==> config.mk <==
export PLATFORM = ihp-sg13g2
export DESIGN_NAME = axi_dma_burst_splitter
export DESIGN_NICKNAME = d
export VERILOG_FILES = /design/src/rtl/axi_dma_burst_splitter.sv
export SDC_FILE = /design/constraint.sdc
export NUM_CORES = 1
export LEC_CHECK = 0
export BUFFER_PORTS_ARGS = -buffer_cell sg13g2_buf_2
export CAP_MARGIN = 20
export CORE_MARGIN = 18
export CORE_UTILIZATION = 41
export DETAILED_ROUTE_END_ITERATION = 8
export GPL_TIMING_DRIVEN = 1
export MAX_ROUTING_LAYER = Metal4
export PLACE_DENSITY = 0.7
export REMOVE_ABC_BUFFERS = 1
export SYNTH_ARGS = -nofsm -noshare
export SYNTH_HDL_FRONTEND = slang
export SYNTH_SLANG_ARGS = --single-unit
==> constraint.sdc <==
create_clock -name clk -period 5.7 [get_ports clk]
set_input_delay 0.285 -clock clk [delete_from_list [all_inputs] [get_ports clk]]
set_output_delay 0.285 -clock clk [all_outputs]
set_load 0.05 [all_outputs]
==> src/rtl/axi_dma_burst_splitter.sv <==
`default_nettype none
// ============================================================================
// Module   : axi_dma_burst_splitter
// Purpose  : Breaks one DMA transfer command (start address, byte length,
//            beat size, burst type) into a sequence of legal AXI4 burst
//            descriptors. Each burst is limited by MAX_BURST_LEN, by the
//            BOUNDARY crossing rule (INCR only), by an unaligned start and
//            by narrow beat sizes.
// Ports    : clk, rst_n                 - clock, async active-low reset
//            cmd_valid/ready/addr/len/size/burst - transfer command in
//            burst_valid/ready/addr/len/size/burst/bytes/last - descriptor out
//            done, err                  - end-of-command pulses
// Revision : 1.0 - initial release
// ============================================================================
module axi_dma_burst_splitter #(
    parameter int ADDR_WD       = 32,
    parameter int DATA_WD       = 32,
    parameter int LEN_WD        = 32,
    parameter int MAX_BURST_LEN = 16,
    parameter int BOUNDARY      = 4096
) (
    input  logic               clk,
    input  logic               rst_n,
    input  logic               cmd_valid,
    output logic               cmd_ready,
    input  logic [ADDR_WD-1:0] cmd_addr,
    input  logic [LEN_WD-1:0]  cmd_len,
    input  logic [2:0]         cmd_size,
    input  logic [1:0]         cmd_burst,
    output logic               burst_valid,
    input  logic               burst_ready,
    output logic [ADDR_WD-1:0] burst_addr,
    output logic [7:0]         burst_len,
    output logic [2:0]         burst_size,
    output logic [1:0]         burst_burst,
    output logic [LEN_WD-1:0]  burst_bytes,
    output logic               burst_last,
    output logic               done,
    output logic               err
);

    localparam int       c_XW        = LEN_WD + 1;
    localparam int       c_MAX_SIZE  = $clog2(DATA_WD / 8);
    localparam int       c_FIXED_CAP = 16;
    localparam logic [1:0] c_INCR    = 2'd1;

    typedef enum logic [1:0] {
        S_IDLE = 2'd0,
        S_CALC = 2'd1,
        S_EMIT = 2'd2
    } state_t;

    state_t r_state, w_state_nxt;

    logic [ADDR_WD-1:0] r_addr, r_adv, r_baddr;
    logic [LEN_WD-1:0]  r_rem, r_bbytes;
    logic [2:0]         r_size;
    logic [1:0]         r_burst;
    logic [7:0]         r_blen;
    logic               r_blast, r_done, r_err;

    logic               w_cmd_hs, w_bad;
    logic [c_XW-1:0]    w_beat, w_off, w_sum, w_need, w_bnd, w_n, w_span, w_bytes;
    logic [ADDR_WD-1:0] w_al;

    assign w_cmd_hs = cmd_valid && cmd_ready;
    // WRAP (2) and reserved (3) both have bit 1 set.
    assign w_bad    = (cmd_size > 3'(c_MAX_SIZE)) || cmd_burst[1];

    // Burst sizing for the current residual (r_addr, r_rem).
    always_comb begin
        w_beat = c_XW'(1) << r_size;
        w_off  = c_XW'(r_addr & ADDR_WD'(w_beat - c_XW'(1)));
        w_al   = r_addr - ADDR_WD'(w_off);
        w_sum  = w_off + c_XW'(r_rem);
        // ceil without an add that could overflow the intermediate width
        w_need = (w_sum >> r_size) + c_XW'(|(w_sum & (w_beat - c_XW'(1))));
        w_bnd  = (c_XW'(BOUNDARY) - c_XW'(w_al & ADDR_WD'(BOUNDARY - 1))) >> r_size;
        if (r_burst == c_INCR) begin
            w_n = (w_need < c_XW'(MAX_BURST_LEN)) ? w_need : c_XW'(MAX_BURST_LEN);
            if (w_bnd < w_n) begin
                w_n = w_bnd;
            end
        end else begin
            w_n = (w_need < c_XW'(c_FIXED_CAP)) ? w_need : c_XW'(c_FIXED_CAP);
        end
        w_span  = w_n << r_size;
        w_bytes = ((w_span - w_off) < c_XW'(r_rem)) ? (w_span - w_off) : c_XW'(r_rem);
    end

    always_ff @(posedge clk or negedge rst_n) begin
        if (!rst_n) begin
            r_state <= S_IDLE;
        end else begin
            r_state <= w_state_nxt;
        end
    end

    always_comb begin
        w_state_nxt = r_state;
        // No new command during the done cycle: leaves one idle cycle.
        cmd_ready   = 1'b0;
        burst_valid = 1'b0;
        case (r_state)
            S_IDLE: begin
                cmd_ready = !r_done;
                if (w_cmd_hs && (cmd_len != '0) && !w_bad) begin
                    w_state_nxt = S_CALC;
                end
            end
            S_CALC: begin
                w_state_nxt = S_EMIT;
            end
            S_EMIT: begin
                burst_valid = 1'b1;
                if (burst_ready) begin
                    w_state_nxt = r_blast ? S_IDLE : S_CALC;
                end
            end
            default: begin
                w_state_nxt = S_IDLE;
            end
        endcase
    end

    always_ff @(posedge clk or negedge rst_n) begin
        if (!rst_n) begin
            r_addr   <= '0;
            r_adv    <= '0;
            r_baddr  <= '0;
            r_rem    <= '0;
            r_bbytes <= '0;
            r_size   <= '0;
            r_burst  <= '0;
            r_blen   <= '0;
            r_blast  <= 1'b0;
            r_done   <= 1'b0;
            r_err    <= 1'b0;
        end else begin
            r_done <= 1'b0;
            r_err  <= 1'b0;
            case (r_state)
                S_IDLE: begin
                    if (w_cmd_hs) begin
                        r_addr  <= cmd_addr;
                        r_rem   <= cmd_len;
                        r_size  <= cmd_size;
                        r_burst <= cmd_burst;
                        if (cmd_len == '0) begin
                            r_done <= 1'b1;
                        end else if (w_bad) begin
                            r_done <= 1'b1;
                            r_err  <= 1'b1;
                        end
                    end
                end
                S_CALC: begin
                    r_baddr  <= r_addr;
                    r_blen   <= 8'(w_n - c_XW'(1));
                    r_bbytes <= LEN_WD'(w_bytes);
                    r_blast  <= (c_XW'(r_rem) == w_bytes);
                    r_adv    <= w_al + ADDR_WD'(w_span);
                end
                S_EMIT: begin
                    if (burst_ready) begin
                        r_rem <= r_rem - r_bbytes;
                        // FIXED bursts keep hitting the same address.
                        if (r_burst == c_INCR) begin
                            r_addr <= r_adv;
                        end
                        if (r_blast) begin
                            r_done <= 1'b1;
                        end
                    end
                end
                default: ;
            endcase
        end
    end

    assign burst_addr  = r_baddr;
    assign burst_len   = r_blen;
    assign burst_size  = r_size;
    assign burst_burst = r_burst;
    assign burst_bytes = r_bbytes;
    assign burst_last  = r_blast;
    assign done        = r_done;
    assign err         = r_err;

endmodule
`default_nettype wire
==> ihp-sg13g2_excerpts/config.mk <==
# Some lines of ihp-sg13g2/config.mk
# The design's config.mk overrides what is set with ?=.
export DONT_USE_CELLS += \
sg13g2_lgcp_1 \
sg13g2_sighold \
sg13g2_slgcp_1 \
sg13g2_dfrbp_2
export IO_PLACER_V ?= Metal2
export IO_PLACER_H ?= Metal3
export MIN_ROUTING_LAYER    ?= Metal2
export MAX_ROUTING_LAYER    ?= Metal5
==> ihp-sg13g2_excerpts/tech.lef <==
# Some lines of ihp-sg13g2/lef/sg13g2_tech.lef
LAYER Metal2
  TYPE ROUTING ;
  DIRECTION VERTICAL ;
  PITCH 0.48 ;
  WIDTH 0.20 ;
END Metal2
LAYER Metal3
  TYPE ROUTING ;
  DIRECTION HORIZONTAL ;
  PITCH 0.42 ;
  WIDTH 0.20 ;
END Metal3
LAYER Metal4
  TYPE ROUTING ;
  DIRECTION VERTICAL ;
  PITCH 0.48 ;
  WIDTH 0.20 ;
END Metal4
LAYER Metal5
  TYPE ROUTING ;
  DIRECTION HORIZONTAL ;
  PITCH 0.42 ;
  WIDTH 0.20 ;
END Metal5
# Some lines of ihp-sg13g2/lef/sg13g2_stdcell.lef
SITE CoreSite
  CLASS CORE ;
  SIZE 0.48 BY 3.78 ;
END CoreSite
==> ihp-sg13g2_excerpts/setRC.tcl <==
# Some lines of ihp-sg13g2/setRC.tcl
# kohm/um and pF/um, for estimates until the routed wires are extracted.
set_layer_rc -layer Metal2 -resistance 2.53519E-03 -capacitance 1.69121E-04
set_layer_rc -layer Metal3 -resistance 1.54329E-03 -capacitance 1.82832E-04
set_layer_rc -layer Metal4 -resistance 6.31424E-04 -capacitance 1.66454E-04
set_layer_rc -layer Metal5 -resistance 6.84051E-04 -capacitance 8.57431E-05
set_wire_rc -signal -resistance 2.07259E-03 -capacitance 1.73072E-04
set_wire_rc -clock -resistance 2.48603E-03 -capacitance 1.44812E-04
==> ihp-sg13g2_excerpts/cells.lib <==
/* Parts of the Liberty data used for synthesis and timing (excerpt, values as in the source).
   Cells: for some kinds of gate, the type with the most total area after synthesis of the first
   run. It also covers part of the worst setup path after synthesis of the first run. Some of that
   path's arcs have their delay table, with only the index points near the path's slews and loads.
   Where several tables fit an arc's edges, the slowest sets its delay; tables that set no delay on
   this path are left out. Further tables are examples, with their first few index points only.
   Other cells, attributes and tables are omitted. */
/* ihp-sg13g2/lib/sg13g2_stdcell_typ_1p20V_25C.lib */
library (sg13g2_stdcell_typ_1p20V_25C) {
  delay_model : table_lookup;
  capacitive_load_unit (1,pf);
  leakage_power_unit : "1pW";
  time_unit : "1ns";
  voltage_unit : "1V";
  nom_temperature : 25;
  nom_voltage : 1.2;
  operating_conditions (sg13g2_stdcell_typ_1p20V_25C) {
    process : 1;
    temperature : 25;
    voltage : 1.2;
  }
  power_lut_template (POWER_7x7ds1) {
    variable_1 : input_transition_time;
    variable_2 : total_output_net_capacitance;
  }
  lu_table_template (TIMING_DELAY_7x7ds1) {
    variable_1 : input_net_transition;
    variable_2 : total_output_net_capacitance;
  }
  power_lut_template (passive_POWER_7x1ds1) {
    variable_1 : input_transition_time;
  }
  cell (sg13g2_a221oi_1) {
    area : 14.5152;
    pin (Y) {
      direction : "output";
      function : "!((A1*A2)+(B1*B2)+C1)";
      max_capacitance : 0.3;
      timing () {
        related_pin : "A2";
        timing_sense : negative_unate;
        timing_type : combinational;
        when : "(A1 * B1 * !B2 * !C1)";
        cell_rise (TIMING_DELAY_7x7ds1) {
          index_1 ("0.0186, 0.0966");
          index_2 ("0.001, 0.0234");
          values ( \
            "0.118621, 0.318279", \
            "0.148888, 0.349803" \
          );
        }
      }
    }
    pin (A1) {
      direction : "input";
      capacitance : 0.00296655;
    }
    pin (A2) {
      direction : "input";
      capacitance : 0.00300247;
    }
    pin (B1) {
      direction : "input";
      capacitance : 0.00292453;
    }
    pin (B2) {
      direction : "input";
      capacitance : 0.00302059;
    }
    pin (C1) {
      direction : "input";
      capacitance : 0.0028559;
    }
  }
  cell (sg13g2_and2_1) {
    area : 9.072;
    pin (X) {
      direction : "output";
      function : "(A*B)";
      max_capacitance : 0.3;
      timing () {
        related_pin : "B";
        timing_sense : positive_unate;
        timing_type : combinational;
        cell_fall (TIMING_DELAY_7x7ds1) {
          index_1 ("0.0186, 0.0966, 0.174");
          index_2 ("0.001, 0.0234");
          values ( \
            "0.0614448, 0.117965", \
            "0.0973659, 0.155017", \
            "0.120862, 0.179861" \
          );
        }
      }
    }
    pin (A) {
      direction : "input";
      capacitance : 0.00254256;
    }
    pin (B) {
      direction : "input";
      capacitance : 0.00253612;
    }
  }
  cell (sg13g2_buf_2) {
    area : 9.072;
    pin (X) {
      direction : "output";
      function : "A";
      max_capacitance : 0.6;
      timing () {
        related_pin : "A";
        timing_sense : positive_unate;
        timing_type : combinational;
        cell_rise (TIMING_DELAY_7x7ds1) {
          index_1 ("0.0966, 0.174");
          index_2 ("0.001, 0.0468, 0.078");
          values ( \
            "0.0935084, 0.164723, 0.20844", \
            "0.117733, 0.190429, 0.234213" \
          );
        }
      }
    }
    pin (A) {
      direction : "input";
      capacitance : 0.00261926;
    }
  }
  cell (sg13g2_dfrbpq_1) {
    area : 48.9888;
    cell_leakage_power : 510.516;
    pin (Q) {
      direction : "output";
      function : "IQ";
      max_capacitance : 0.3;
      timing () {
        related_pin : "CLK";
        timing_sense : non_unate;
        timing_type : rising_edge;
        cell_rise (TIMING_DELAY_7x7ds1) {
          index_1 ("0.0186, 0.0966, 0.174");
          index_2 ("0.039, 0.0648");
          values ( \
            "0.264872, 0.336742", \
            "0.303134, 0.374646", \
            "0.328671, 0.400172" \
          );
        }
      }
    }
    pin (CLK) {
      direction : "input";
      capacitance : 0.00276968;
      internal_power () {
        rise_power (passive_POWER_7x1ds1) {
          index_1 ("0.0186, 0.0966, 0.174");
          values ( \
            "0.0110468, 0.0106605, 0.0106869" \
          );
        }
      }
    }
    pin (D) {
      direction : "input";
      capacitance : 0.00141962;
    }
    pin (RESET_B) {
      direction : "input";
      capacitance : 0.00508666;
    }
    ff (IQ,IQN) {
      clear : "RESET_B'";
      clocked_on : "CLK";
      next_state : "D";
    }
  }
  cell (sg13g2_mux2_1) {
    area : 18.144;
    cell_leakage_power : 246.339;
    pin (X) {
      direction : "output";
      function : "(!S*A0)+(S*A1)";
      max_capacitance : 0.3;
    }
    pin (A0) {
      direction : "input";
      capacitance : 0.00278055;
    }
    pin (A1) {
      direction : "input";
      capacitance : 0.00288461;
    }
    pin (S) {
      direction : "input";
      capacitance : 0.00505031;
    }
  }
  cell (sg13g2_nand2_1) {
    area : 7.2576;
    cell_leakage_power : 81.2456;
    pin (Y) {
      direction : "output";
      function : "!(A*B)";
      max_capacitance : 0.3;
    }
    pin (A) {
      direction : "input";
      capacitance : 0.00288593;
    }
    pin (B) {
      direction : "input";
      capacitance : 0.00297812;
    }
  }
  cell (sg13g2_nand4_1) {
    area : 10.8864;
    pin (Y) {
      direction : "output";
      function : "!(A*B*C*D)";
      max_capacitance : 0.3;
      timing () {
        related_pin : "C";
        timing_sense : negative_unate;
        timing_type : combinational;
        cell_fall (TIMING_DELAY_7x7ds1) {
          index_1 ("0.0186, 0.0966");
          index_2 ("0.001, 0.0234");
          values ( \
            "0.0791897, 0.257114", \
            "0.10484, 0.287102" \
          );
        }
      }
    }
    pin (A) {
      direction : "input";
      capacitance : 0.00287103;
    }
    pin (B) {
      direction : "input";
      capacitance : 0.00301034;
    }
    pin (C) {
      direction : "input";
      capacitance : 0.00302907;
    }
    pin (D) {
      direction : "input";
      capacitance : 0.00299934;
    }
  }
  cell (sg13g2_nor2_1) {
    area : 7.2576;
    cell_leakage_power : 82.9235;
    pin (Y) {
      direction : "output";
      function : "!(A+B)";
      max_capacitance : 0.3;
    }
    pin (A) {
      direction : "input";
      capacitance : 0.00304068;
    }
    pin (B) {
      direction : "input";
      capacitance : 0.00291906;
    }
  }
  cell (sg13g2_o21ai_1) {
    area : 9.072;
    cell_leakage_power : 126.64;
    pin (Y) {
      direction : "output";
      function : "!((A1+A2)*B1)";
      max_capacitance : 0.3;
      timing () {
        related_pin : "A1";
        timing_sense : negative_unate;
        timing_type : combinational;
        cell_fall (TIMING_DELAY_7x7ds1) {
          index_1 ("0.0186, 0.0966, 0.174");
          index_2 ("0.001, 0.0234, 0.039");
          values ( \
            "0.0463427, 0.141384, 0.206096", \
            "0.0732122, 0.176555, 0.241735", \
            "0.089886, 0.206298, 0.274053" \
          );
        }
      }
      internal_power () {
        related_pin : "B1";
        rise_power (POWER_7x7ds1) {
          index_1 ("0.0186, 0.0966, 0.174");
          index_2 ("0.001, 0.0234, 0.039");
          values ( \
            "0.00172614, 0.00224959, 0.00224182", \
            "0.00156982, 0.00200902, 0.00204874", \
            "0.00172095, 0.00186158, 0.00200056" \
          );
        }
      }
    }
    pin (A1) {
      direction : "input";
      capacitance : 0.00337155;
    }
    pin (A2) {
      direction : "input";
      capacitance : 0.0033406;
    }
    pin (B1) {
      direction : "input";
      capacitance : 0.00320963;
    }
  }
}
* Cells and area after synthesis of the first run, for the excerpt's cell types
** Cells by type
- dfrbpq_1 :: number 155, area 7593.3 um^2
- o21ai_1 :: number 264, area 2395.0 um^2
- nand2_1 :: number 252, area 1828.9 um^2
- mux2_1 :: number 70, area 1270.1 um^2
- nor2_1 :: number 169, area 1226.5 um^2
- a221oi_1 :: number 65, area 943.5 um^2
- buf_2 :: number 82, area 743.9 um^2
- nand4_1 :: number 53, area 577.0 um^2
- and2_1 :: number 56, area 508.0 um^2
- types not in the excerpt (32) :: number 1024, area 11059.8 um^2
- all cells :: number 2190, area 28146.0 um^2

* Worst setup path after synthesis of the first run, arc by arc
Ideal clock, no wire load.
** Launch
- Kind :: register to register
- Clock arrival at the launching flip-flop :: 0.0000 ns
** Arc by arc
- dfrbpq_1 :: pins CLK -> Q, transitions rise -> rise, input slew 0.0000 ns, fanout 2, load 0.0587 pF, arc delay 0.3107 ns, output arrival 0.3107 ns
- buf_8 :: pins A -> X, transitions rise -> rise, input slew 0.2446 ns, fanout 6, load 0.0350 pF, arc delay 0.1487 ns, output arrival 0.4594 ns
- and3_1 :: pins A -> X, transitions rise -> rise, input slew 0.0407 ns, fanout 1, load 0.0039 pF, arc delay 0.1086 ns, output arrival 0.5680 ns
- buf_4 :: pins A -> X, transitions rise -> rise, input slew 0.0358 ns, fanout 4, load 0.0119 pF, arc delay 0.0890 ns, output arrival 0.6569 ns
- a21o_1 :: pins B1 -> X, transitions rise -> rise, input slew 0.0302 ns, fanout 1, load 0.0039 pF, arc delay 0.0664 ns, output arrival 0.7234 ns
- buf_4 :: pins A -> X, transitions rise -> rise, input slew 0.0320 ns, fanout 9, load 0.0243 pF, arc delay 0.0971 ns, output arrival 0.8205 ns
- a21o_1 :: pins A1 -> X, transitions rise -> rise, input slew 0.0417 ns, fanout 1, load 0.0087 pF, arc delay 0.1158 ns, output arrival 0.9362 ns
- buf_8 :: pins A -> X, transitions rise -> rise, input slew 0.0505 ns, fanout 4, load 0.0108 pF, arc delay 0.0752 ns, output arrival 1.0115 ns
- nand4_1 :: pins C -> Y, transitions rise -> fall, input slew 0.0206 ns, fanout 1, load 0.0036 pF, arc delay 0.1001 ns, output arrival 1.1115 ns
- buf_4 :: pins A -> X, transitions fall -> fall, input slew 0.0899 ns, fanout 3, load 0.0140 pF, arc delay 0.1058 ns, output arrival 1.2174 ns
- buf_8 :: pins A -> X, transitions fall -> fall, input slew 0.0282 ns, fanout 10, load 0.0556 pF, arc delay 0.0869 ns, output arrival 1.3042 ns
- buf_16 :: pins A -> X, transitions fall -> fall, input slew 0.0364 ns, fanout 10, load 0.0509 pF, arc delay 0.0805 ns, output arrival 1.3847 ns
- (+21 left out)
- o21ai_1 :: pins A2 -> Y, transitions fall -> rise, input slew 0.0625 ns, fanout 1, load 0.0039 pF, arc delay 0.0956 ns, output arrival 3.8152 ns
- buf_4 :: pins A -> X, transitions rise -> rise, input slew 0.0806 ns, fanout 7, load 0.0214 pF, arc delay 0.1208 ns, output arrival 3.9360 ns
- o21ai_1 :: pins A1 -> Y, transitions rise -> fall, input slew 0.0407 ns, fanout 2, load 0.0058 pF, arc delay 0.0750 ns, output arrival 4.0110 ns
- a221oi_1 :: pins A2 -> Y, transitions fall -> rise, input slew 0.0558 ns, fanout 1, load 0.0035 pF, arc delay 0.1557 ns, output arrival 4.1667 ns
- o21ai_1 :: pins A2 -> Y, transitions rise -> fall, input slew 0.1147 ns, fanout 1, load 0.0026 pF, arc delay 0.0733 ns, output arrival 4.2400 ns
- buf_2 :: pins A -> X, transitions fall -> fall, input slew 0.0400 ns, fanout 4, load 0.0110 pF, arc delay 0.0846 ns, output arrival 4.3245 ns
- and2_1 :: pins B -> X, transitions fall -> fall, input slew 0.0310 ns, fanout 1, load 0.0029 pF, arc delay 0.0720 ns, output arrival 4.3966 ns
- a221oi_1 :: pins B1 -> Y, transitions fall -> rise, input slew 0.0218 ns, fanout 1, load 0.0027 pF, arc delay 0.1114 ns, output arrival 4.5080 ns
- buf_2 :: pins A -> X, transitions rise -> rise, input slew 0.1035 ns, fanout 3, load 0.0147 pF, arc delay 0.1170 ns, output arrival 4.6250 ns
- buf_8 :: pins A -> X, transitions rise -> rise, input slew 0.0446 ns, fanout 10, load 0.0314 pF, arc delay 0.0804 ns, output arrival 4.7054 ns
- nand3_1 :: pins C -> Y, transitions rise -> fall, input slew 0.0301 ns, fanout 1, load 0.0032 pF, arc delay 0.0740 ns, output arrival 4.7795 ns
- o21ai_1 :: pins A2 -> Y, transitions fall -> rise, input slew 0.0680 ns, fanout 1, load 0.0014 pF, arc delay 0.0800 ns, output arrival 4.8595 ns
** At the end point
- Arrival :: 4.8595 ns
- Data required time :: 5.5717 ns
- Setup slack :: 0.7121 ns

==> results of run 1 <==
stage by stage:
step	area, µm²	setup WS [ns]	utilization, %
detailed placement	28400	-0.172	41.6
finish	30900	0.192	45.2
global placement	28400	0.144	41.6
floorplan	25100	-1.52	-
global route	30900	-0.0938	45.2
CTS	30000	0.00424	43.9
area by class of cell:
cell class | instances | area, µm²
multi-input cells | 1646 | 16900
tie cells | 20 | 145
fillers | 4247 | 37400
repair buffers | 524 | 4190
flip-flops and latches | 155 | 7600
clock buffers | 49 | 1500
clock inverters | 5 | 27.2
inverters | 82 | 461
sequential cells by signal, indices dropped and copies added (netlist names):
signal / count
r_rem: 32
err: 1
burst_last: 1
burst_addr: 32
r_state: 2
r_addr: 32
burst_len: 5
burst_size: 3
burst_burst: 2
done: 1
r_adv: 32
burst_bytes: 12
repair_timing:
| item | CTS | global route |
|---|---|---|
| setup buffers | 13 | 100 |
| gates cloned | 0 | 0 |
| gates resized for setup | 0 | 33 |
| setup endpoints to repair | 15 | 23 |
| pin swaps | 5 | 43 |
routing by layer:
metal	vias up	part of all wire, %
Metal1	8326	-
Metal2	8150	47
Metal3	1093	43
Metal4	0	9.9
Metal5	-	0
worst max-delay path by stage:
stage | slack (ns) | to | cells past startpoint
after floorplan | -1.52 | burst_last | 27
after CTS | 0.004 | burst_bytes[6] | 31
after global placement | 0.14 | burst_bytes[7] | 32
after detailed placement | -0.17 | burst_bytes[7] | 32
final | 0.19 | burst_bytes[7] | 37
after global routing | -0.09 | burst_bytes[6] | 59
cells in the mapped netlist (7+ instances only):
library cell,n
o21ai_1,264
nand2_1,252
nor2_1,169
buf_1,160
dfrbpq_1,155
a21oi_1,133
nand3_1,104
buf_2,82
inv_1,76
xnor2_1,73
a22oi_1,70
mux2_1,70
a221oi_1,65
and2_1,56
nor3_1,56
nand4_1,53
a21o_1,45
buf_4,37
nor4_1,34
nand2b_1,26
and3_1,22
or2_1,22
and4_1,21
buf_8,21
a21oi_2,18
xor2_1,18
nand3b_1,14
nor2b_1,11
or4_1,10
nor3_2,8
nor4_2,7
worst max-delay path: cells and delay by family (launching register included):
| kind | cells | cell delay, ns |
|---|---|---|
| buf+inv | 11 | 1.23 |
| simple gates | 17 | 2.54 |
| compound gates | 9 | 1.37 |
| flops | 1 | 0.21 |
cell families (layout without fill, tap and decap cells):
kind of cell | after synthesis | count (layout) | synth area share, %
other | 1 | 20 | 0.0258
DFF | 155 | 155 | 27.0
buffers and inverters | 388 | 660 | 13.0
AOI/OAI and AO/OA | 596 | 596 | 21.9
xor gates and xnor gates | 91 | 91 | 4.69
and+or+nand+nor | 882 | 882 | 28.0
muxes | 77 | 77 | 5.40
==> results.md, run 1 <==
* Status: complete, but fails checks
* Failing checks: fanout limit
* Max cap viols at 0
* CP max stage cell: a221oi_1
* Worst-case reg-to-reg path depth at 37
* CTS root buf: buf_8
* Worst-Skew Late Latency at 0.38 ns
* Remaining DRCs at 0
* Via count at between 15000 and 20000
* GR Util Metal3 at about 16%
* Clk pin slew, worst setup/hold paths at approximately 0.030 ns
* IO Count at 155
* Synth cell types at 41
* Setup total negative slack at 0 ns
* Vias in the first global route at 16300
* CP Capture Type: flop
* Worst Skew at around 0.0090 ns
* Setup slack, reg-to-reg at about 0.19 ns
* Tapcell count at 0
* H-tree Lvls at 5
* Area fraction of the dominant cell type after synthesis at a little over a quarter
* Placeable Area at 0.0682 mm²
* Die width at a little under 300 µm
* Final nets at 2551
* Most frequent CP cell: buf_1
* HP Class: in -> reg
* CP Data Required Time at ~6.0 ns
* Period utilization at between 90% and 100%
* Hold_buf cts at 0
* First-pass GRT wire length at 112000 µm
* Relative slew slack at about 80%
* Maximum clock path buffer count at 3
* RSZ-0062 raised after global routing: true
* Post-synth top flop: dfrbpq_1
* Crit path DAT at approximately 5.8 ns
* Die Height at roughly 300 µm
* Final HPWL DP at 59200 µm
* Metal3 Wirelength at around 32000 µm
* Clock Sinks at between 150 and 200
* Tot GR Track Use at roughly 15%
* Avg WL per Cell at 30.1 µm
* CTS tree: built
* Antenna Nets Post-Route at 0
* Gr ovfl total at 0
* Iteration-0 DRC Markers at approximately 1600
* Layout area overhead at 9.63%
* Rows at between 60 and 70
* Leading area contributor after synthesis: dfrbpq_1
* Worst hold stages at 2
* Detailed Route WL at around 75000 µm
* Worst R2R Start: burst_size[2]
* Flip-flop and latch count after synthesis at roughly 160
* Cts bufs inserted at 49
* Commonest non-fill, non-tap cell in the layout: buf_1
* Share of layout cells above drive strength 1 at approximately 11%
* Grt peak-use layer: Metal2
* Hold Vio Cnt, Final at 0
* Max-slew violations at 0
* Startpoint Class: flop
* Final setup viols at 0
* GPL Wtd Cong at around 0.7
* Synthesized area per cell at around 13 µm²
* Non-Filler Instances at 2481
* Sequential area share after synthesis at between 20% and 30%
* Max-fanout violation count at 1
* Hold Worst Slack at 0.0755 ns
* Detailed-routing wirelength on Metal2 at around 35000 µm
* Mean number of vias per cell at 7.08
* Worst flop-to-flop path endpoint: burst_bytes[7]
* Antenna violations before repair at 0
* Antenna diodes at 0
* Synth Instances at 2190
* Synth Warn # at 1
* GRT Metal4 Usage at about 1.1%
* Metal2 Track Usage GR at roughly 26%
* Starting density of the core at 41.3%
* Synthesized area at 0.0281 mm²
* Commonest cells after routing, fill and taps aside: buf_1, o21ai_1, nand2_1
* Metal4 routed WL at approximately 7400 µm
* Actual slew at the worst max-slew pin at approximately 0.49 ns
* Minimum clock period after layout at 5.51 ns
* Hold path endpoint: r_state[1]
* Worst setup path startpoint: burst_size[2]
* Port Buffers at around 130
* Die ar. at 0.0888 mm²
* Crit Path Category: reg -> reg
* Maximum clock frequency at about 180 MHz
* Slowest stage delay, CP at about 0.29 ns
* Largest net degree at the start of global routing at 17
* TritonRoute pass-1 iters at 5
* Hold Path Origin: burst_ready
* Crit Path Max Fanout at 8
* Area contributors post-synth: dfrbpq_1, o21ai_1, nand2_1, mux2_1, nor2_1
* DP Cell Count at roughly 2300
Power of run 1 is not shown: default switching activity piles up to over one toggle a cycle in this logic, so the estimate is an artifact.
==> run 2: changes to the inputs <==
--- a/config.mk
+++ b/config.mk
@@ -5,6 +5,7 @@
 export SDC_FILE = /design/constraint.sdc
 export NUM_CORES = 1
 export LEC_CHECK = 0
+export ABC_AREA = 1
 export BUFFER_PORTS_ARGS = -buffer_cell sg13g2_buf_2
 export CAP_MARGIN = 20
 export CORE_MARGIN = 18
@@ -12,7 +13,7 @@
 export DETAILED_ROUTE_END_ITERATION = 8
 export GPL_TIMING_DRIVEN = 1
 export MAX_ROUTING_LAYER = Metal4
-export PLACE_DENSITY = 0.7
+export PLACE_DENSITY = 0.71
 export REMOVE_ABC_BUFFERS = 1
 export SYNTH_ARGS = -nofsm -noshare
 export SYNTH_HDL_FRONTEND = slang
==> run 2 against run 1 <==
Global-route usage decreased by 2.0 points. Critical endpoint is now r_adv[28]. Via count decreased by 24%. Utilization increased by 2.7 points. Non-clock buffer count decreased by 144. Largest cell class unchanged. First-iteration DRC count decreased by 49%. The run still ends with fanout limit unresolved. Sequential share of layout area increased by 4.2 points.
==> results.md, run 2 <==
* DP Cell Count at 2091 (-9.7%)
* Peak supply drop at 29.9 mV
* Flip-flop and latch count after synthesis at 155 (unchanged)
* Antenna diodes at 0 (unchanged)
* Share of layout cells above drive strength 1 at 15.3% (+3.8 points)
* Max-fanout violation count at 1 (unchanged)
* GPL Wtd Cong at 0.645 (-10%)
* First-pass GRT wire length at 80700 µm (-28%)
* CTS tree: built
* Commonest non-fill, non-tap cell in the layout: nand2_1
* Post-synth top flop: dfrbpq_1
* Antenna Nets Post-Route at 0 (unchanged)
* Leak at around 1900 nW
* Gr ovfl total at 0 (unchanged)
* Switching Power at between 3 and 4 mW
* Die width at 271 µm (-9.0%)
* Layout area overhead at 16.3%
* Placed Area at 0.0240 mm² (-15%)
* Final setup viols at 0 (unchanged)
* Crit Path Category: reg -> reg
* Port Buffers at 134 (unchanged)
* HP Class: in -> reg
* Rows at 62 (-10%)
* CTS root buf: buf_8
* Worst-case reg-to-reg path depth at 57 (+54%)
* CP max stage cell: dfrbpq_2
* Placeable Area at 0.0550 mm² (-19%)
* Slowest stage delay, CP at 0.23 ns (-0.06 ns)
* TritonRoute pass-1 iters at 5 (unchanged)
* RSZ-0062 raised after global routing: true
* Worst hold stages at 2 (unchanged)
* Detailed Route WL at 52600 µm (-30%)
* Worst flop-to-flop path endpoint: r_adv[28]
* Synth cell types at 35 (-15%)
* Int Pwr at 4.67 mW
* Worst setup path startpoint: burst_size[1]
* Cts bufs inserted at 49 (unchanged)
* Clock Sinks at 155 (unchanged)
* Most numerous cell in the Yosys netlist: nand2_1
* Synth Warn # at 1 (unchanged)
* IO Count at 155 (unchanged)
* Avg WL per Cell at 23.7 µm (-21%)
* Crit Path Max Fanout at 7 (-1)
* Clock group share of total power at between 10% and 20%
* Synth Instances at 1917 (-12%)
* Minimum clock period after layout at 5.57 ns (+0.0575 ns)
* Status: complete, but fails checks
* Largest net degree at the start of global routing at 17 (unchanged)
* Detailed-routing wirelength on Metal2 at 27900 µm (-21%)
* Maximum clock frequency at 180 MHz (-1.0%)
* Combinational power share at a little over half
* Commonest cells after routing, fill and taps aside: nand2_1, buf_1, nand3_1
* Non-Filler Instances at 2220 (-11%)
* Worst-Skew Late Latency at 0.39 ns (about the same)
* Total power at slightly above 8 mW
* Final instance area at 0.0264 mm² (-14%)
* Vias in the first global route at 12700 (-22%)
* Leading area contributor after synthesis: dfrbpq_1
* Switching share of power at 43.0%
* Metal4 routed WL at 2980 µm (-60%)
* Final nets at 2290 (-10%)
* Maximum clock path buffer count at 3 (unchanged)
* Pwr per Cell Area at 311 mW/mm²
* Synthesized area at 0.0227 mm² (-19%)
* Hold Path Origin: burst_ready
* Actual slew at the worst max-slew pin at 0.442 ns (-0.0508 ns)
* Synthesized area per cell at 11.8 µm² (-7.9%)
* Remaining DRCs at 0 (unchanged)
* Metal3 Wirelength at 21700 µm (-32%)
* CP Data Required Time at 5.97 ns (+0.02 ns)
* Via count at 13300 (-24%)
* Most frequent CP cell: nand2_2
* Startpoint Class: flop
* Hold path endpoint: r_state[1]
* H-tree Lvls at 5 (unchanged)
* Max cap viols at 0 (unchanged)
* Worst Skew at 0.0317 ns (+0.0227 ns)
* Setup total negative slack at 0 ns (unchanged)
* CP Capture Type: flop
* Iteration-0 DRC Markers at 822 (-49%)
* Crit path DAT at 5.83 ns (+0.07 ns)
* Max-slew violations at 0 (unchanged)
* Period utilization at 97.6% (+1.0 points)
* Tot GR Track Use at 12.5% (-2.0 points)
* Area contributors post-synth: dfrbpq_1, nand2_1, nand3_1, o21ai_1, nor2_1
* Final HPWL DP at 42100 µm (-29%)
* Starting density of the core at 41.3% (about the same)
* Sequential area share after synthesis at 33.5% (+6.5 points)
* Hold Vio Cnt, Final at 0 (unchanged)
* Failing checks: fanout limit
* Mean number of vias per cell at 6.00 (-15%)
* Worst R2R Start: burst_size[1]
* Relative slew slack at 82.4% (+2.0 points)
* Setup slack, reg-to-reg at 0.13 ns (-0.06 ns)
* Flop pwr share at 30.5%
* Antenna violations before repair at 0 (unchanged)
* Tapcell count at 0 (unchanged)
* Clk pin slew, worst setup/hold paths at 0.03 ns (about the same)
* Die ar. at 0.0736 mm² (-17%)
* Commonest cells in the netlist: nand2_1, nor2_1, nand3_1, inv_1, o21ai_1
* Area fraction of the dominant cell type after synthesis at 33.5% (+6.5 points)
* Die Height at 271 µm (-9.0%)
## run 2: changes by cell type after synthesis, moves of 41 or more
cell,before,now
buf_1,160,116
mux2_1,70,1
nor2_1,169,210
and2_1,56,8
nor3_1,56,14
nand2_2,5,57
inv_1,76,192
buf_2,82,23
nand3_1,104,208
nand2_1,252,347
a22oi_1,70,10
o21ai_1,264,174
a221oi_1,65,3
## run 2: how the worst max path moves through the flow
stage	endpoint	slack, ns	cells past startpoint
floorplan	burst_bytes[0]	-0.71	52
global placement	r_adv[28]	0.08	56
detailed placement	burst_bytes[2]	-0.12	59
CTS	burst_bytes[2]	0.0006	59
global route	burst_bytes[9]	-0.26	59
finish	r_adv[28]	0.13	57
## run 2: logic make-up after synthesis
logic type                share of synthesized area, %
xor gates and xnor gates                          4.86
other                                           0.0320
buffers and inverters                             10.4
AOI/OAI and AO/OA                                 15.0
DFF                                               33.5
and+or+nand+nor                                   36.2
muxes                                           0.0800
## run 2: worst max-delay path, delay by kind of cell (launching register included)
kind                   cells  cell delay, ns
flip-flops                 1            0.23
buffers and inverters      3            0.33
AO/OA/AOI/OAI              6            0.81
AND/OR/NAND/NOR           48            4.12
## run 2: metal layers
metal / GRT usage, % / part of all wire, %
Metal5: - / 0
Metal3: 13.6 / 41
Metal4: 0.451 / 5.7
Metal2: 23.3 / 53
## run 2: per-stage QoR
stage          hold WS, ns  util [%]  setup WS, ns
2_1_floorplan        0.266         -        -0.715
3_3_place_gp         0.280      43.7        0.0754
3_5_place_dp         0.281      43.7        -0.116
4_1_cts             0.0866      46.5      0.000643
5_1_grt             0.0573      48.0        -0.258
6_report             0.106      48.0         0.134
## run 2: area by class of cell
type                       count  area [µm²]
multi-input combinational   1413       12900
tie                           20         145
inverter                     198        1100
clock buffer                  49        1500
timing repair buffer         380        3120
sequential                   155        7600
clock inverter                 5        27.2
fill                        3399       28600
## run 2: what timing repair did
action                                  CTS  global route
endpoints found under the setup margin   18            34
setup buffers                             2            73
cloned                                    0             0
endpoints found under the hold margin     0             0
hold buffers                              0             0
pin swaps                                 2            55
resized for setup                         3            63
## run 2: power by group through the flow
stage               clock network, mW  registers [mW]  logic [mW]
floorplan                           0            2.78        2.74
global placement                    0            2.50        4.05
detailed placement                  0            2.51        4.14
CTS                              1.24            2.50        4.17
global route                     1.30            2.55        4.95
finish                           1.23            2.50        4.46
Note: power is estimated with default switching activity, not from simulation.
==> run 3: changes to the inputs <==
==> constraint.sdc (replaced) <==
create_clock -name clk -period 5.39 [get_ports clk]
set_input_delay 0.2695 -clock clk [delete_from_list [all_inputs] [get_ports clk]]
set_output_delay 0.2695 -clock clk [all_outputs]
set_load 0.05 [all_outputs]
==> run 3 against run 2 <==
Wire length grew 1.1%. Largest cell class unchanged. Non-clock buffer count grew 40. Critical path depth grew 6. Sequential cell count is the same. Largest power group unchanged. The run ends with fanout limit, setup timing unresolved.
==> results.md, run 3 (same netlist as run 2, synthesis figures left out) <==
* Switching Power at 3.73 mW (+5.7%)
* Minimum clock period after layout at 5.60 ns (+0.0361 ns)
* Actual slew at the worst max-slew pin at 0.404 ns (-0.0388 ns)
* Clk pin slew, worst setup/hold paths at 0.03 ns (about the same)
* Setup slack, reg-to-reg at -0.21 ns (-0.35 ns)
* Combinational power share at 54.3% (-0.2 points)
* Placeable Area at 0.0550 mm² (unchanged)
* Crit Path Max Fanout at 6 (-1)
* GPL Wtd Cong at 0.653 (+1.1%)
* Hold Vio Cnt, Final at 0 (unchanged)
* First-pass GRT wire length at 83400 µm (+3.3%)
* Mean number of vias per cell at 5.96 (-0.70%)
* H-tree Lvls at 5 (unchanged)
* Antenna violations before repair at 0 (unchanged)
* Maximum clock path buffer count at 3 (unchanged)
* Final nets at 2330 (+1.7%)
* Max-fanout violation count at 1 (unchanged)
* CP max stage cell: dfrbpq_2
* Highest Signal Layer: Metal4
* Fin util at 48.4% (+0.43 points)
* Startpoint Class: flop
* Antenna Nets Post-Route at 0 (unchanged)
* Largest net degree at the start of global routing at 17 (unchanged)
* Period utilization at 104% (+6.3 points)
* Worst-Skew Late Latency at 0.38 ns (about the same)
* Metal4 routed WL at 2910 µm (-2.3%)
* CP Data Required Time at 5.64 ns (-0.33 ns)
* Flop pwr share at 30.7% (+0.2 points)
* Final instance area at 0.0266 mm² (+0.89%)
* Cts bufs inserted at 49 (unchanged)
* Pwr per Cell Area at 324 mW/mm² (+4.4%)
* Max-slew violations at 0 (unchanged)
* HP Class: in -> reg
* Detailed-routing wirelength on Metal2 at 28600 µm (+2.8%)
* Gr ovfl total at 0 (unchanged)
* Via count at 13500 (+1.1%)
* Max cap viols at 0 (unchanged)
* Worst-case reg-to-reg path depth at 63 (+11%)
* Crit path DAT at 5.86 ns (+0.03 ns)
* CTS tree: built
* Crit path to: r_adv[29]
* Slowest stage delay, CP at 0.21 ns (-0.02 ns)
* Final setup viols at 29 (+29)
* Iteration-0 DRC Markers at 804 (-2.2%)
* Port Buffers at 134 (unchanged)
* Antenna diodes at 0 (unchanged)
* Metal3 Wirelength at 21600 µm (-0.57%)
* Leak at 1890 nW (-1.1%)
* Worst R2R Start: burst_size[1]
* Die Height at 271 µm (unchanged)
* Tot GR Track Use at 12.9% (+0.35 points)
* Avg WL per Cell at 23.5 µm (-0.68%)
* Final HPWL DP at 42500 µm (+1.0%)
* Clock Sinks at 155 (unchanged)
* Layout area overhead at 17.3%
* TritonRoute pass-1 iters at 5 (unchanged)
* Worst setup path startpoint: burst_size[1]
* Hold_buf cts at 0 (unchanged)
* CTS root buf: buf_8
* Peak supply drop at 7.40 mV (-75%)
* Non-Filler Instances at 2260 (+1.8%)
* Most frequent CP cell: buf_1
* Tapcell count at 0 (unchanged)
* Starting density of the core at 41.3% (unchanged)
* Rows at 62 (unchanged)
* Die width at 271 µm (unchanged)
* Die ar. at 0.0736 mm² (unchanged)
* Worst flop-to-flop path endpoint: r_adv[29]
* Status: complete, but fails checks
* Crit Path Category: reg -> reg
* Share of layout cells above drive strength 1 at 15.2% (-0.049 points)
* CP Capture Type: flop
* Fillers at 3432 (+0.97%)
* Vias in the first global route at 13000 (+2.8%)
* Detailed Route WL at 53100 µm (+1.1%)
* Commonest non-fill, non-tap cell in the layout: nand2_1
* Switching share of power at 43.2% (+0.14 points)
* Int Pwr at 4.91 mW (+5.1%)
* Maximum clock frequency at 179 MHz (-0.64%)
* IO Count at 155 (unchanged)
* Setup total negative slack at -3.14 ns (-3.14 ns)
* Placed Area at 0.0244 mm² (+1.4%)
* RSZ-0062 raised after global routing: true
* Failing checks: fanout limit, setup timing
* Clock group share of total power at 15.0% (about the same)
* Final worst slack at -0.212 ns (-0.346 ns)
* Remaining DRCs at 0 (unchanged)
* DP Cell Count at 2132 (+2.0%)
* Worst Skew at 0.0239 ns (-0.00774 ns)
* Total power at 8.64 mW (+5.4%)
* Relative slew slack at 83.9% (+1.5 points)
* Commonest cells after routing, fill and taps aside: nand2_1, buf_1, nand3_1
run 3: changes by cell type in the layout (fill, tap and decap cells not counted), moves of 3 or more:
cell     previous run  this run
nand2_2            82        76
buf_2             142       154
buf_4               3         0
nand2_1           322       328
buf_1             230       264
buf_8              38        35
run 3: what timing repair did:
action                                  4_1_cts  5_1_grt
gates resized for setup                      10       49
pin swaps                                    16       69
gates cloned                                  0        0
setup buffers                                35       41
endpoints found under the setup margin       31       43
run 3: routing by layer:
metal | track usage, % | vias up
Metal2 | 24.1 | 6073
Metal1 | - | 6953
Metal3 | 13.8 | 450
Metal5 | - | -
Metal4 | 0.469 | 0
run 3: layout make-up:
class / count / area [µm²] / share of cell area [%]
inverters: 198 / 1100 / 4.15
clock buffers: 49 / 1500 / 5.65
repair buffers: 420 / 3360 / 12.6
multi-input cells: 1413 / 12900 / 48.4
tie cells: 20 / 145 / 0.545
flip-flops and latches: 155 / 7600 / 28.6
clock inverters: 5 / 27.2 / 0.102
run 3: how the worst min path moves through the flow:
| stage | from | endpoint | slack, ns | depth (start not counted) |
|---|---|---|---|---|
| 2_1_floorplan | r_adv[21] | r_adv[21] | 0.27 | 2 |
| 3_3_place_gp | burst_addr[16] | burst_addr[16] | 0.28 | 2 |
| 3_5_place_dp | burst_addr[14] | burst_addr[14] | 0.28 | 2 |
| 4_1_cts | burst_ready | r_state[1] | 0.05 | 2 |
| 5_1_grt | burst_ready | r_state[1] | 0.07 | 2 |
| 6_report | burst_ready | r_state[1] | 0.08 | 2 |
run 3: per-stage QoR:
step                hold slack, ns  setup WS [ns]
floorplan                    0.266          -1.02
global placement             0.281        -0.0786
detailed placement           0.284         -0.258
CTS                         0.0466         0.0117
global route                0.0692         -0.658
finish                      0.0779         -0.212
run 3: power by group through the flow:
| stage | Sequential, mW | Combinational [mW] | Clock, mW |
|---|---|---|---|
| 2_1_floorplan | 2.94 | 2.89 | 0 |
| 3_3_place_gp | 2.65 | 4.36 | 0 |
| 3_5_place_dp | 2.66 | 4.44 | 0 |
| 4_1_cts | 2.65 | 4.51 | 1.30 |
| 5_1_grt | 2.71 | 5.21 | 1.36 |
| 6_report | 2.65 | 4.69 | 1.30 |
run 3: critical path: cells and delay by family (launching register included):
kind | cells | cell delay [ns]
XOR/XNOR | 1 | 0.13
buffers and inverters | 21 | 1.59
flip-flops | 1 | 0.21
AO/OA/AOI/OAI | 5 | 0.44
AND/OR/NAND/NOR | 36 | 3.10
